===== src/rtl/serial_subtractor.sv =====
// serial_subtractor: bit-serial unsigned subtractor, diff = a - b computed LSB-first, one bit per clock
//   clk    : rising-edge clock
//   rst    : synchronous active-high reset, aborts any operation
//   start  : request, sampled only in IDLE
//   a, b   : minuend / subtrahend, captured on an accepted start
//   busy   : high while bits are being processed (RUN)
//   done   : one-cycle pulse, diff/borrow valid
//   diff   : (a - b) mod 2^WIDTH, held until the next result
//   borrow : 1 when a < b, held like diff
// Build option: define SUB_SATURATE_EN to clamp diff to 0 whenever borrow is 1.
module serial_subtractor #(
    parameter int WIDTH = 4
) (
    input  logic             clk,
    input  logic             rst,
    input  logic             start,
    input  logic [WIDTH-1:0] a,
    input  logic [WIDTH-1:0] b,
    output logic             busy,
    output logic             done,
    output logic [WIDTH-1:0] diff,
    output logic             borrow
);
    localparam int CW = $clog2(WIDTH);
    localparam logic [1:0] IDLE = 2'd0;
    localparam logic [1:0] RUN  = 2'd1;
    localparam logic [1:0] DONE = 2'd2;

    logic [1:0]       state;
    logic [WIDTH-1:0] sa, sb, sr;
    logic             br;
    logic [CW-1:0]    cnt;
    logic             x, y, d, br_n, last;
    logic [WIDTH-1:0] res, fin;

    always_comb begin
        x    = sa[0];
        y    = sb[0];
        d    = x ^ y ^ br;
        br_n = (~x & y) | (~(x ^ y) & br);
        last = cnt == CW'(WIDTH - 1);
        res  = {d, sr[WIDTH-1:1]};
`ifdef SUB_SATURATE_EN
        fin  = br_n ? '0 : res;
`else
        fin  = res;
`endif
    end

    assign busy = state == RUN;
    assign done = state == DONE;

    // sr is the working result register; diff only changes on the final bit
    always_ff @(posedge clk) begin
        if (rst) begin
            state  <= IDLE;
            sa     <= '0;
            sb     <= '0;
            sr     <= '0;
            br     <= 1'b0;
            cnt    <= '0;
            diff   <= '0;
            borrow <= 1'b0;
        end else begin
            case (state)
                IDLE: if (start) begin
                    sa    <= a;
                    sb    <= b;
                    br    <= 1'b0;
                    cnt   <= '0;
                    state <= RUN;
                end
                RUN: begin
                    sa  <= sa >> 1;
                    sb  <= sb >> 1;
                    sr  <= res;
                    br  <= br_n;
                    cnt <= cnt + 1'b1;
                    if (last) begin
                        state  <= DONE;
                        diff   <= fin;
                        borrow <= br_n;
                    end
                end
                DONE:    state <= IDLE;
                default: state <= IDLE;
            endcase
        end
    end
endmodule

===== config.mk =====
export PLATFORM = asap7
export DESIGN_NAME = serial_subtractor
export DESIGN_NICKNAME = d
export VERILOG_FILES = /design/src/rtl/serial_subtractor.sv
export SDC_FILE = /design/constraint.sdc
export NUM_CORES = 1
export LEC_CHECK = 0
export BUFFER_PORTS_ARGS = -buffer_cell BUFx2_ASAP7_75t_R
export CAP_MARGIN = 10
export CORE_MARGIN = 1
export CORE_UTILIZATION = 59
export CORNER = TC
export CTS_CLUSTER_DIAMETER = 15
export CTS_CLUSTER_SIZE = 25
export DETAILED_ROUTE_END_ITERATION = 16
export PLACE_DENSITY = 0.84
export SLEW_MARGIN = 15
export SYNTH_ARGS = -nofsm -noshare
export SYNTH_HDL_FRONTEND = slang
export SYNTH_SLANG_ARGS = --single-unit
export TNS_END_PERCENT = 100

===== constraint.sdc =====
# times in ps, capacitances in fF
create_clock -name clk -period 440 [get_ports clk]
set_clock_uncertainty 10 [all_clocks]
set_input_delay 88 -clock clk [delete_from_list [all_inputs] [get_ports clk]]
set_output_delay 88 -clock clk [all_outputs]
set_load 1 [all_outputs]

==> summary.md, run 1 <==
| Metric | Value |
|---|---|
| Share of flip-flops with an asynchronous set or reset | `0%` |
| Gr busiest metal | `M2` |
| Net Count, Synth | `115` |
| Synth area leader | `DFFHQNx1` |
| Die width | `6.89 um` |
| DR WL/cell | `1.42 um` |
| RSZ-0062 raised after global routing | `false` |
| Starting Density | `63.2%` |
| Clock Power Share | `30.4%` |
| Yosys warns | `1` |
| Share of layout cells above drive strength 1 | `about 38%` |
| Via count | `around 900` |
| M2 usage | `roughly 12%` |
| Yosys reg bits | `21` |
| Fin crit period | `380 ps` |
| Clk buf depth | `2` |
| Cell Area, Synth | `14.1 sq um` |
| Die Y | `6.89 um` |
| Switch share | `between 20 and 30%` |
| Critical path class | `flop to primary output` |
| Layout Nets | `between 100 and 150` |
| Cell family with most CP delay | `flip-flops` |
| Pwr per Cell Area | `approximately 7000 mW/mm^2` |
| Final period util | `86.4%` |
| Initial DRC Count | `38` |
| TritonCTS buffer count | `3` |
| Area grow syn2layout | `13.4%` |
| Max Fclk | `2.63 GHz` |
| Slew Limit Fails | `0` |
| Die Footprint | `47.4 sq um` |
| Routed Antenna Nets | `0` |
| Most area-consuming cells after synthesis | `DFFHQNx1 43%, AOI221x1 8.7%, NAND2x1 8.7%` |
| Worst-Skew Late Latency | `~48 ps` |
| Internal | `0.0839 mW` |
| Post-CTS Resized | `0` |
| Most common cell in the synthesized netlist | `DFFHQNx1` |
| Clock transition at the registers of the reported paths | `38 ps` |
| Setup TNS | `0 ps` |
| Routing usage on M4 | `2.74%` |
| Htree depth | `1` |
| MaxCap Viol Count | `0` |
| M3 GRT Util | `11.1%` |
| Mapped Cells | `103` |
| Setup violators final | `0` |
| Status | `finished, final reports clean` |
| CP peak stage delay | `between 80 and 90 ps` |
| Top Ports | `18` |
| Pleak | `roughly 13 nW` |
| GRT Overall Usage | `5.85%` |
| Top-area cell type share of the netlist area | `43.4%` |
| Setup bufs post-CTS | `0` |
| Slowest-stage cell, CP | `DFFHQNx1` |
| Seq/Total Area, Yosys | `approximately 43%` |
| N_diodes | `0` |
| Commonest cells post-synth | `21 x DFFHQNx1, 15 x INVx1, 14 x NAND2x1` |
| Rows | `17` |
| GPL Wtd Cong | `around 0.48` |
| Final Hold Fails | `0` |
| CP Data Arrival Time | `282 ps` |
| Clock Tree Root | `BUFx2` |
| Final Util | `71.7%` |
| Class of the worst hold path | `flop to flop` |
| Drt drc | `0` |
| Data required, critical path | `342 ps` |
| Total grt overflow | `0` |
| Average size of a mapped cell | `about 0.14 sq um` |
| Max-slew headroom | `64.7%` |
| DRT Pass-1 Iters | `4` |
| First-pass GRT wire length | `369 um` |
| Worst R2R Setup Slack | `around 190 ps` |
| Reg power frac | `a little under three fifths` |
| Startpoint types | `flop` |
| Core area | `22.3 sq um` |
| Vias in the first global route | `908` |
| Port buffer count | `17` |
| Largest net degree at the start of global routing | `14` |
| Hold Buf Count CTS | `0` |
| Clock tree from TritonCTS | `done` |
| CP Max Fanout | `13` |
| Ys flop type | `DFFHQNx1` |
| Number of vias per cell | `about 5.9` |
| Yosys cell types | `20` |
| Drt total wl | `215 um` |
| NetSw | `0.0283 mW` |
| CTS sink count | `21` |
| Comb power frac | `14.3%` |
| Setup crit end kind | `primary output` |
| Worst path bufs/invs | `3` |
| Slew @ Worst Pin | `113 ps` |
| CP cell instances | `INVx3, NAND2x1, INVx1, BUFx2` |
| Placed wire-length estimate | `about 170 um` |
| Worst vdd ir | `between 3 and 4 mV` |
## flip-flops by register name, summed over array words and instances (netlist names)
register  cells
borrow        1
state         2
sb            4
cnt           2
diff          4
sa            4
br            1
sr            3
## cell type report
type	instances	area (sq um)
Clock buffer	4	0.423
Fill cell	127	6.31
Inverter	17	0.816
Multi-Input combinational cell	58	6.40
Sequential cell	21	6.12
Tap cell	34	0.991
Timing Repair Buffer	17	1.24
## placed cells by master, fill, tap and decap left out, types with 4 or more instances in the layout
| cell | instances |
|---|---|
| INVx1 | 15 |
| OA21x2 | 9 |
| NAND2x1 | 14 |
| OR3x1 | 5 |
| DFFHQNx1 | 21 |
| NOR2x1 | 4 |
| BUFx2 | 20 |
| AOI221x1 | 6 |
| OA211x2 | 10 |
## stage by stage
step                      hold WS (ps)  instance area [sq um]  total power, mW  std cells  worst slack, ps
final                             50.2                   16.0            0.112        151             59.8
after detailed placement          51.3                   15.6           0.0807        147              119
after global placement            50.8                   15.6           0.0803        147              124
after CTS                         50.6                   16.0            0.113        151             60.5
after global routing              52.3                   16.0            0.115        151             47.0
after floorplan                   48.6                   14.1           0.0783        103              222
## final timing paths
path                    startpoint                  to  cells after the start
max          state[0]$_SDFFE_PP0P_                busy                      4
min             sa[1]$_SDFFE_PP0P_  sa[1]$_SDFFE_PP0P_                      1
max reg2reg  state[0]$_SDFFE_PP0P_  sr[2]$_SDFFE_PP0P_                      4
min reg2reg     sa[1]$_SDFFE_PP0P_  sa[1]$_SDFFE_PP0P_                      1
## power by group through the flow
stage | Clock [mW] | Sequential (mW) | Combinational (mW)
floorplan | 0 | 0.0640 | 0.0144
global placement | 0 | 0.0646 | 0.0157
detailed placement | 0 | 0.0647 | 0.0160
CTS | 0.0345 | 0.0622 | 0.0161
global route | 0.0359 | 0.0624 | 0.0169
finish | 0.0341 | 0.0622 | 0.0160
## routing by layer
layer | routed length, um | part of all wire [%]
M2 | 81 | 38
M3 | 103 | 48
M4 | 18 | 8.4
M5 | 12 | 5.6
M6 | 0 | 0
M7 | 0 | 0
## cells by family after synthesis
logic type | Yosys count | synth area share, %
AND/OR/NAND/NOR | 29 | 18.2
AO/OA/AOI/OAI | 28 | 25.7
buffers and inverters | 24 | 11.2
flip-flops | 21 | 43.4
adder cells (fa/ha/maj) | 1 | 1.45
Power figures use the tool's default switching activity.
==> inputs of run 2 (changes only) <==
--- a/config.mk
+++ b/config.mk
@@ -10,6 +10,7 @@
 export CORE_MARGIN = 1
 export CORE_UTILIZATION = 59
 export CORNER = TC
+export CTS_BUF_LIST = BUFx8_ASAP7_75t_R BUFx16f_ASAP7_75t_R
 export CTS_CLUSTER_DIAMETER = 15
 export CTS_CLUSTER_SIZE = 25
 export DETAILED_ROUTE_END_ITERATION = 16
==> summary.md, run 2 (same netlist as run 1, synthesis figures left out) <==
| Metric | Value |
|---|---|
| Status | `finished, final reports clean` |
| GRT Overall Usage | `6.16% (+0.31 points)` |
| CTS sink count | `21 (unchanged)` |
| Share of layout cells above drive strength 1 | `37.6% (unchanged)` |
| CP Data Arrival Time | `278 ps (-4 ps)` |
| First-pass GRT wire length | `388 um (+5.1%)` |
| Final Hold Fails | `0 (unchanged)` |
| Htree depth | `1 (unchanged)` |
| Top Ports | `18 (unchanged)` |
| GPL Wtd Cong | `0.482 (unchanged)` |
| Setup crit end kind | `primary output` |
| Max Fclk | `2.66 GHz (+1.1%)` |
| Placed wire-length estimate | `166 um (unchanged)` |
| Die width | `6.89 um (unchanged)` |
| Routed Antenna Nets | `0 (unchanged)` |
| Wl on M2 | `86 um (+6.2%)` |
| Clock transition at the registers of the reported paths | `17 ps (-22 ps)` |
| Setup TNS | `0 ps (unchanged)` |
| Vias in the first global route | `918 (+1.1%)` |
| N_diodes | `0 (unchanged)` |
| Number of vias per cell | `5.96 (+0.22%)` |
| Port buffer count | `17 (unchanged)` |
| MaxCap Viol Count | `0 (unchanged)` |
| Clock Tree Root | `BUFx8` |
| Die Footprint | `47.4 sq um (unchanged)` |
| Final instance area | `16.2 sq um (+1.0%)` |
| Wire length on M4 | `17 um (-5.6%)` |
| Commonest non-fill, non-tap cell in the layout | `DFFHQNx1` |
| Startpoint types | `flop` |
| Die Y | `6.89 um (unchanged)` |
| Post-CTS Resized | `0 (unchanged)` |
| Drt drc | `0 (unchanged)` |
| Area grow syn2layout | `14.6%` |
| Largest net degree at the start of global routing | `14 (unchanged)` |
| Initial DRC Count | `23 (-39%)` |
| Setup violators final | `0 (unchanged)` |
| Layout Nets | `130 (unchanged)` |
| Worst vdd ir | `3.61 mV (-8.4%)` |
| Clock tree from TritonCTS | `done` |
| TritonCTS buffer count | `3 (unchanged)` |
| Clk buf depth | `2 (unchanged)` |
| RSZ-0062 raised after global routing | `false` |
| CP Max Fanout | `13 (unchanged)` |
| Top Registers | `diff x4, sa x4, sb x4` |
| Pwr per Cell Area | `7500 mW/mm^2 (+6.9%)` |
| Data required, critical path | `342 ps (about the same)` |
| Most frequent cells in the layout | `21 x DFFHQNx1, 17 x BUFx2, 15 x INVx1, 14 x NAND2x1, 10 x OA211x2` |
| Critical path class | `flop to primary output` |
| Class of the worst hold path | `flop to flop` |
| Max-slew headroom | `63.6% (-1.1 points)` |
| Drt total wl | `223 um (+3.7%)` |
| Worst-Skew Late Latency | `45 ps (-3 ps)` |
| DR WL/cell | `1.48 um (+3.7%)` |
| Routed wl M3 | `106 um (+2.9%)` |
| Slew @ Worst Pin | `117 ps (+3.61 ps)` |
| Rows | `17 (unchanged)` |
| Starting Density | `63.2% (unchanged)` |
| Slew Limit Fails | `0 (unchanged)` |
| Total grt overflow | `0 (unchanged)` |
| Via count | `900 (+0.22%)` |
| Final period util | `85.4% (-0.97 points)` |
| DP Area | `15.6 sq um (unchanged)` |
| Pleak | `13.1 nW (+2.0%)` |
| DRT Pass-1 Iters | `4 (unchanged)` |
| Fin crit period | `376 ps (-4.26 ps)` |
| Core area | `22.3 sq um (unchanged)` |
| Setup bufs post-CTS | `0 (unchanged)` |
| Power Total | `0.121 mW (+8.0%)` |
| Hold Buf Count CTS | `0 (unchanged)` |
[run 2: final cells by class]
| class | instances | area, sq um |
|---|---|---|
| inverter | 17 | 0.816 |
| sequential | 21 | 6.12 |
| clock buffer | 3 | 0.525 |
| timing repair buffer | 17 | 1.24 |
| clock inverter | 1 | 0.0583 |
| multi-input combinational | 58 | 6.40 |
| tap | 34 | 0.991 |
| fill | 132 | 6.15 |
[run 2: per-stage QoR]
step	hold slack, ps	std cells	worst slack (ps)	utilization (%)
2_1_floorplan	48.6	103	222	-
3_3_place_gp	50.8	147	124	69.8
3_5_place_dp	51.3	147	119	69.8
4_1_cts	51.7	151	67.1	72.4
5_1_grt	54.5	151	53.9	72.4
6_report	51.1	151	64.1	72.4
[run 2: power by group]
group	total (mW)	switching (mW)	internal, mW
clock network	0.0422	0.0184	0.0238
logic	0.0161	0.00850	0.00764
registers	0.0629	0.00246	0.0604
[run 2: critical path: stages (launching register included)]
cell and delay (ps):
DFFHQNx1 84, INVx3 22, NAND2x1 58, INVx1 36
BUFx2 30
[run 2: per-layer routing]
layer,GRT usage (%),vias up,share of wire [%]
M6,0,0,0
M5,2.71,0,5.8
M3,11.8,43,48
M2,13.0,471,39
M1,-,373,-
M4,2.74,13,7.6
M7,0,-,0
[run 2: final timing paths]
path                         start                  to  slack (ps)  depth (start not counted)
max          state[0]$_SDFFE_PP0P_                busy          64                          4
min             sa[1]$_SDFFE_PP0P_  sa[1]$_SDFFE_PP0P_          51                          1
max reg2reg  state[0]$_SDFFE_PP0P_  sr[2]$_SDFFE_PP0P_         182                          4
min reg2reg     sa[1]$_SDFFE_PP0P_  sa[1]$_SDFFE_PP0P_          51                          1
==> inputs of run 3 (changes only) <==
--- a/config.mk
+++ b/config.mk
@@ -7,6 +7,7 @@
 export LEC_CHECK = 0
 export BUFFER_PORTS_ARGS = -buffer_cell BUFx2_ASAP7_75t_R
 export CAP_MARGIN = 10
+export CORE_ASPECT_RATIO = 1.1
 export CORE_MARGIN = 1
 export CORE_UTILIZATION = 59
 export CORNER = TC
==> summary.md, run 3 (same netlist as run 1, synthesis figures left out) <==
| Metric | Value |
|---|---|
| Status | `finished, final reports clean` |
| Pleak | `13.0 nW (-0.20%)` |
| Power Total | `0.120 mW (-1.1%)` |
| Max-slew headroom | `64.4% (+0.87 points)` |
| GPL Wtd Cong | `0.465 (-3.6%)` |
| Final Hold Fails | `0 (unchanged)` |
| Clk buf depth | `2 (unchanged)` |
| DRT Pass-1 Iters | `2 (-2)` |
| Hold Buf Count CTS | `0 (unchanged)` |
| RSZ-0062 raised after global routing | `false` |
| Top Ports | `18 (unchanged)` |
| Clock Tree Root | `BUFx8` |
| Starting Density | `63.2% (unchanged)` |
| Data required, critical path | `342 ps (about the same)` |
| CTS sink count | `21 (unchanged)` |
| Startpoint types | `flop` |
| First-pass GRT wire length | `371 um (-4.4%)` |
| Clock transition at the registers of the reported paths | `16 ps (about the same)` |
| Die width | `6.66 um (-3.3%)` |
| Top Registers | `diff x4, sa x4, sb x4` |
| Setup WS pre-CTS | `119 ps (-0.122 ps)` |
| Routed Antenna Nets | `0 (unchanged)` |
| Slew Limit Fails | `0 (unchanged)` |
| N_diodes | `0 (unchanged)` |
| TritonCTS buffer count | `3 (unchanged)` |
| Core area | `22.3 sq um (unchanged)` |
| Most frequent cells in the layout | `21 x DFFHQNx1, 17 x BUFx2, 16 x INVx1, 14 x NAND2x1, 10 x OA211x2` |
| Rows | `18 (+1)` |
| Port buffer count | `17 (unchanged)` |
| Final setup margin | `70.4 ps (+6.33 ps)` |
| Clock tree from TritonCTS | `done` |
| Final Util | `72.6% (+0.20 points)` |
| Vias in the first global route | `926 (+0.87%)` |
| Post-CTS Resized | `0 (unchanged)` |
| DR WL/cell | `1.39 um (-6.2%)` |
| Via count | `885 (-1.7%)` |
| Drt drc | `0 (unchanged)` |
| Hold_ws | `51.2 ps (+0.0407 ps)` |
| Largest net degree at the start of global routing | `14 (unchanged)` |
| Placed wire-length estimate | `163 um (-1.6%)` |
| GRT Overall Usage | `6.15% (-0.013 points)` |
| Share of layout cells above drive strength 1 | `36.8% (-0.85 points)` |
| CP cell instances | `INVx3, NAND2x1, INVx1, BUFx2` |
| CP peak stage delay | `83 ps (about the same)` |
| Commonest non-fill, non-tap cell in the layout | `DFFHQNx1` |
| Worst R2R Setup Slack | `188 ps (+6 ps)` |
| Number of vias per cell | `5.78 (-3.0%)` |
| Initial DRC Count | `39 (+70%)` |
| Die Footprint | `47.5 sq um (about the same)` |
| Fin crit period | `370 ps (-6.33 ps)` |
| CP Data Arrival Time | `272 ps (-6 ps)` |
| Die Y | `7.13 um (+3.5%)` |
| Slowest-stage cell, CP | `DFFHQNx1` |
| Inst Count DP | `149 (+1.4%)` |
| Worst vdd ir | `4.23 mV (+17%)` |
| Slew @ Worst Pin | `114 ps (-2.77 ps)` |
| MaxCap Viol Count | `0 (unchanged)` |
| Setup TNS | `0 ps (unchanged)` |
| Setup violators final | `0 (unchanged)` |
| Final instance area | `16.2 sq um (+0.27%)` |
| Setup bufs post-CTS | `0 (unchanged)` |
| Total grt overflow | `0 (unchanged)` |
| Final period util | `84.0% (-1.4 points)` |
| Setup crit end kind | `primary output` |
| Drt total wl | `212 um (-4.9%)` |
| Max Fclk | `2.71 GHz (+1.7%)` |
| Class of the worst hold path | `flop to flop` |
| CP Max Fanout | `13 (unchanged)` |
| Area grow syn2layout | `14.9%` |
| Critical path class | `flop to primary output` |
| Layout Nets | `130 (unchanged)` |
| DP Area | `15.6 sq um (+0.38%)` |
| Htree depth | `1 (unchanged)` |
| Pwr per Cell Area | `7400 mW/mm^2 (-1.4%)` |
| Worst-Skew Late Latency | `45 ps (about the same)` |
| Non-Filler Instances | `153 (+1.3%)` |
run 3: changes by cell type in the layout (fill, tap and decap cells not counted):
cell   before  now
INVx1      15   16
INVx2       1    0
run 3: routing by layer:
| layer | GRT usage [%] | routed length (um) | vias up |
|---|---|---|---|
| M6 | 0 | 0 | 0 |
| M5 | 2.44 | 9 | 0 |
| M3 | 13.2 | 112 | 40 |
| M2 | 12.1 | 74 | 463 |
| M7 | 0 | 0 | - |
| M4 | 2.11 | 15 | 9 |
| M1 | - | - | 373 |
run 3: worst paths after layout:
kind / start / end / depth (start not counted)
worst min-delay path: sa[1]$_SDFFE_PP0P_ / sa[1]$_SDFFE_PP0P_ / 1
worst max-delay path: state[0]$_SDFFE_PP0P_ / busy / 4
worst max register to register: state[0]$_SDFFE_PP0P_ / sr[3]$_SDFFE_PP0P_ / 4
worst min register to register: sa[1]$_SDFFE_PP0P_ / sa[1]$_SDFFE_PP0P_ / 1
run 3: where the power goes:
part           total [mW]  switching, mW  internal (mW)
sequential         0.0629        0.00248         0.0605
clock              0.0410         0.0173         0.0237
combinational      0.0160        0.00833        0.00763
total               0.120         0.0281         0.0918
run 3: critical path: cells and delay by family, from the launching register on:
kind                   cells  cell delay, ps
buffers and inverters      3              85
flip-flops                 1              83
AND/OR/NAND/NOR            1              57
run 3: cell type report:
class / instances / area, sq um
multi-input cells: 58 / 6.40
repair buffers: 17 / 1.24
inverters: 17 / 0.816
clock buffers: 3 / 0.525
flip-flops and latches: 21 / 6.12
well taps: 36 / 1.05
clock inverters: 1 / 0.0437
fillers: 123 / 6.11
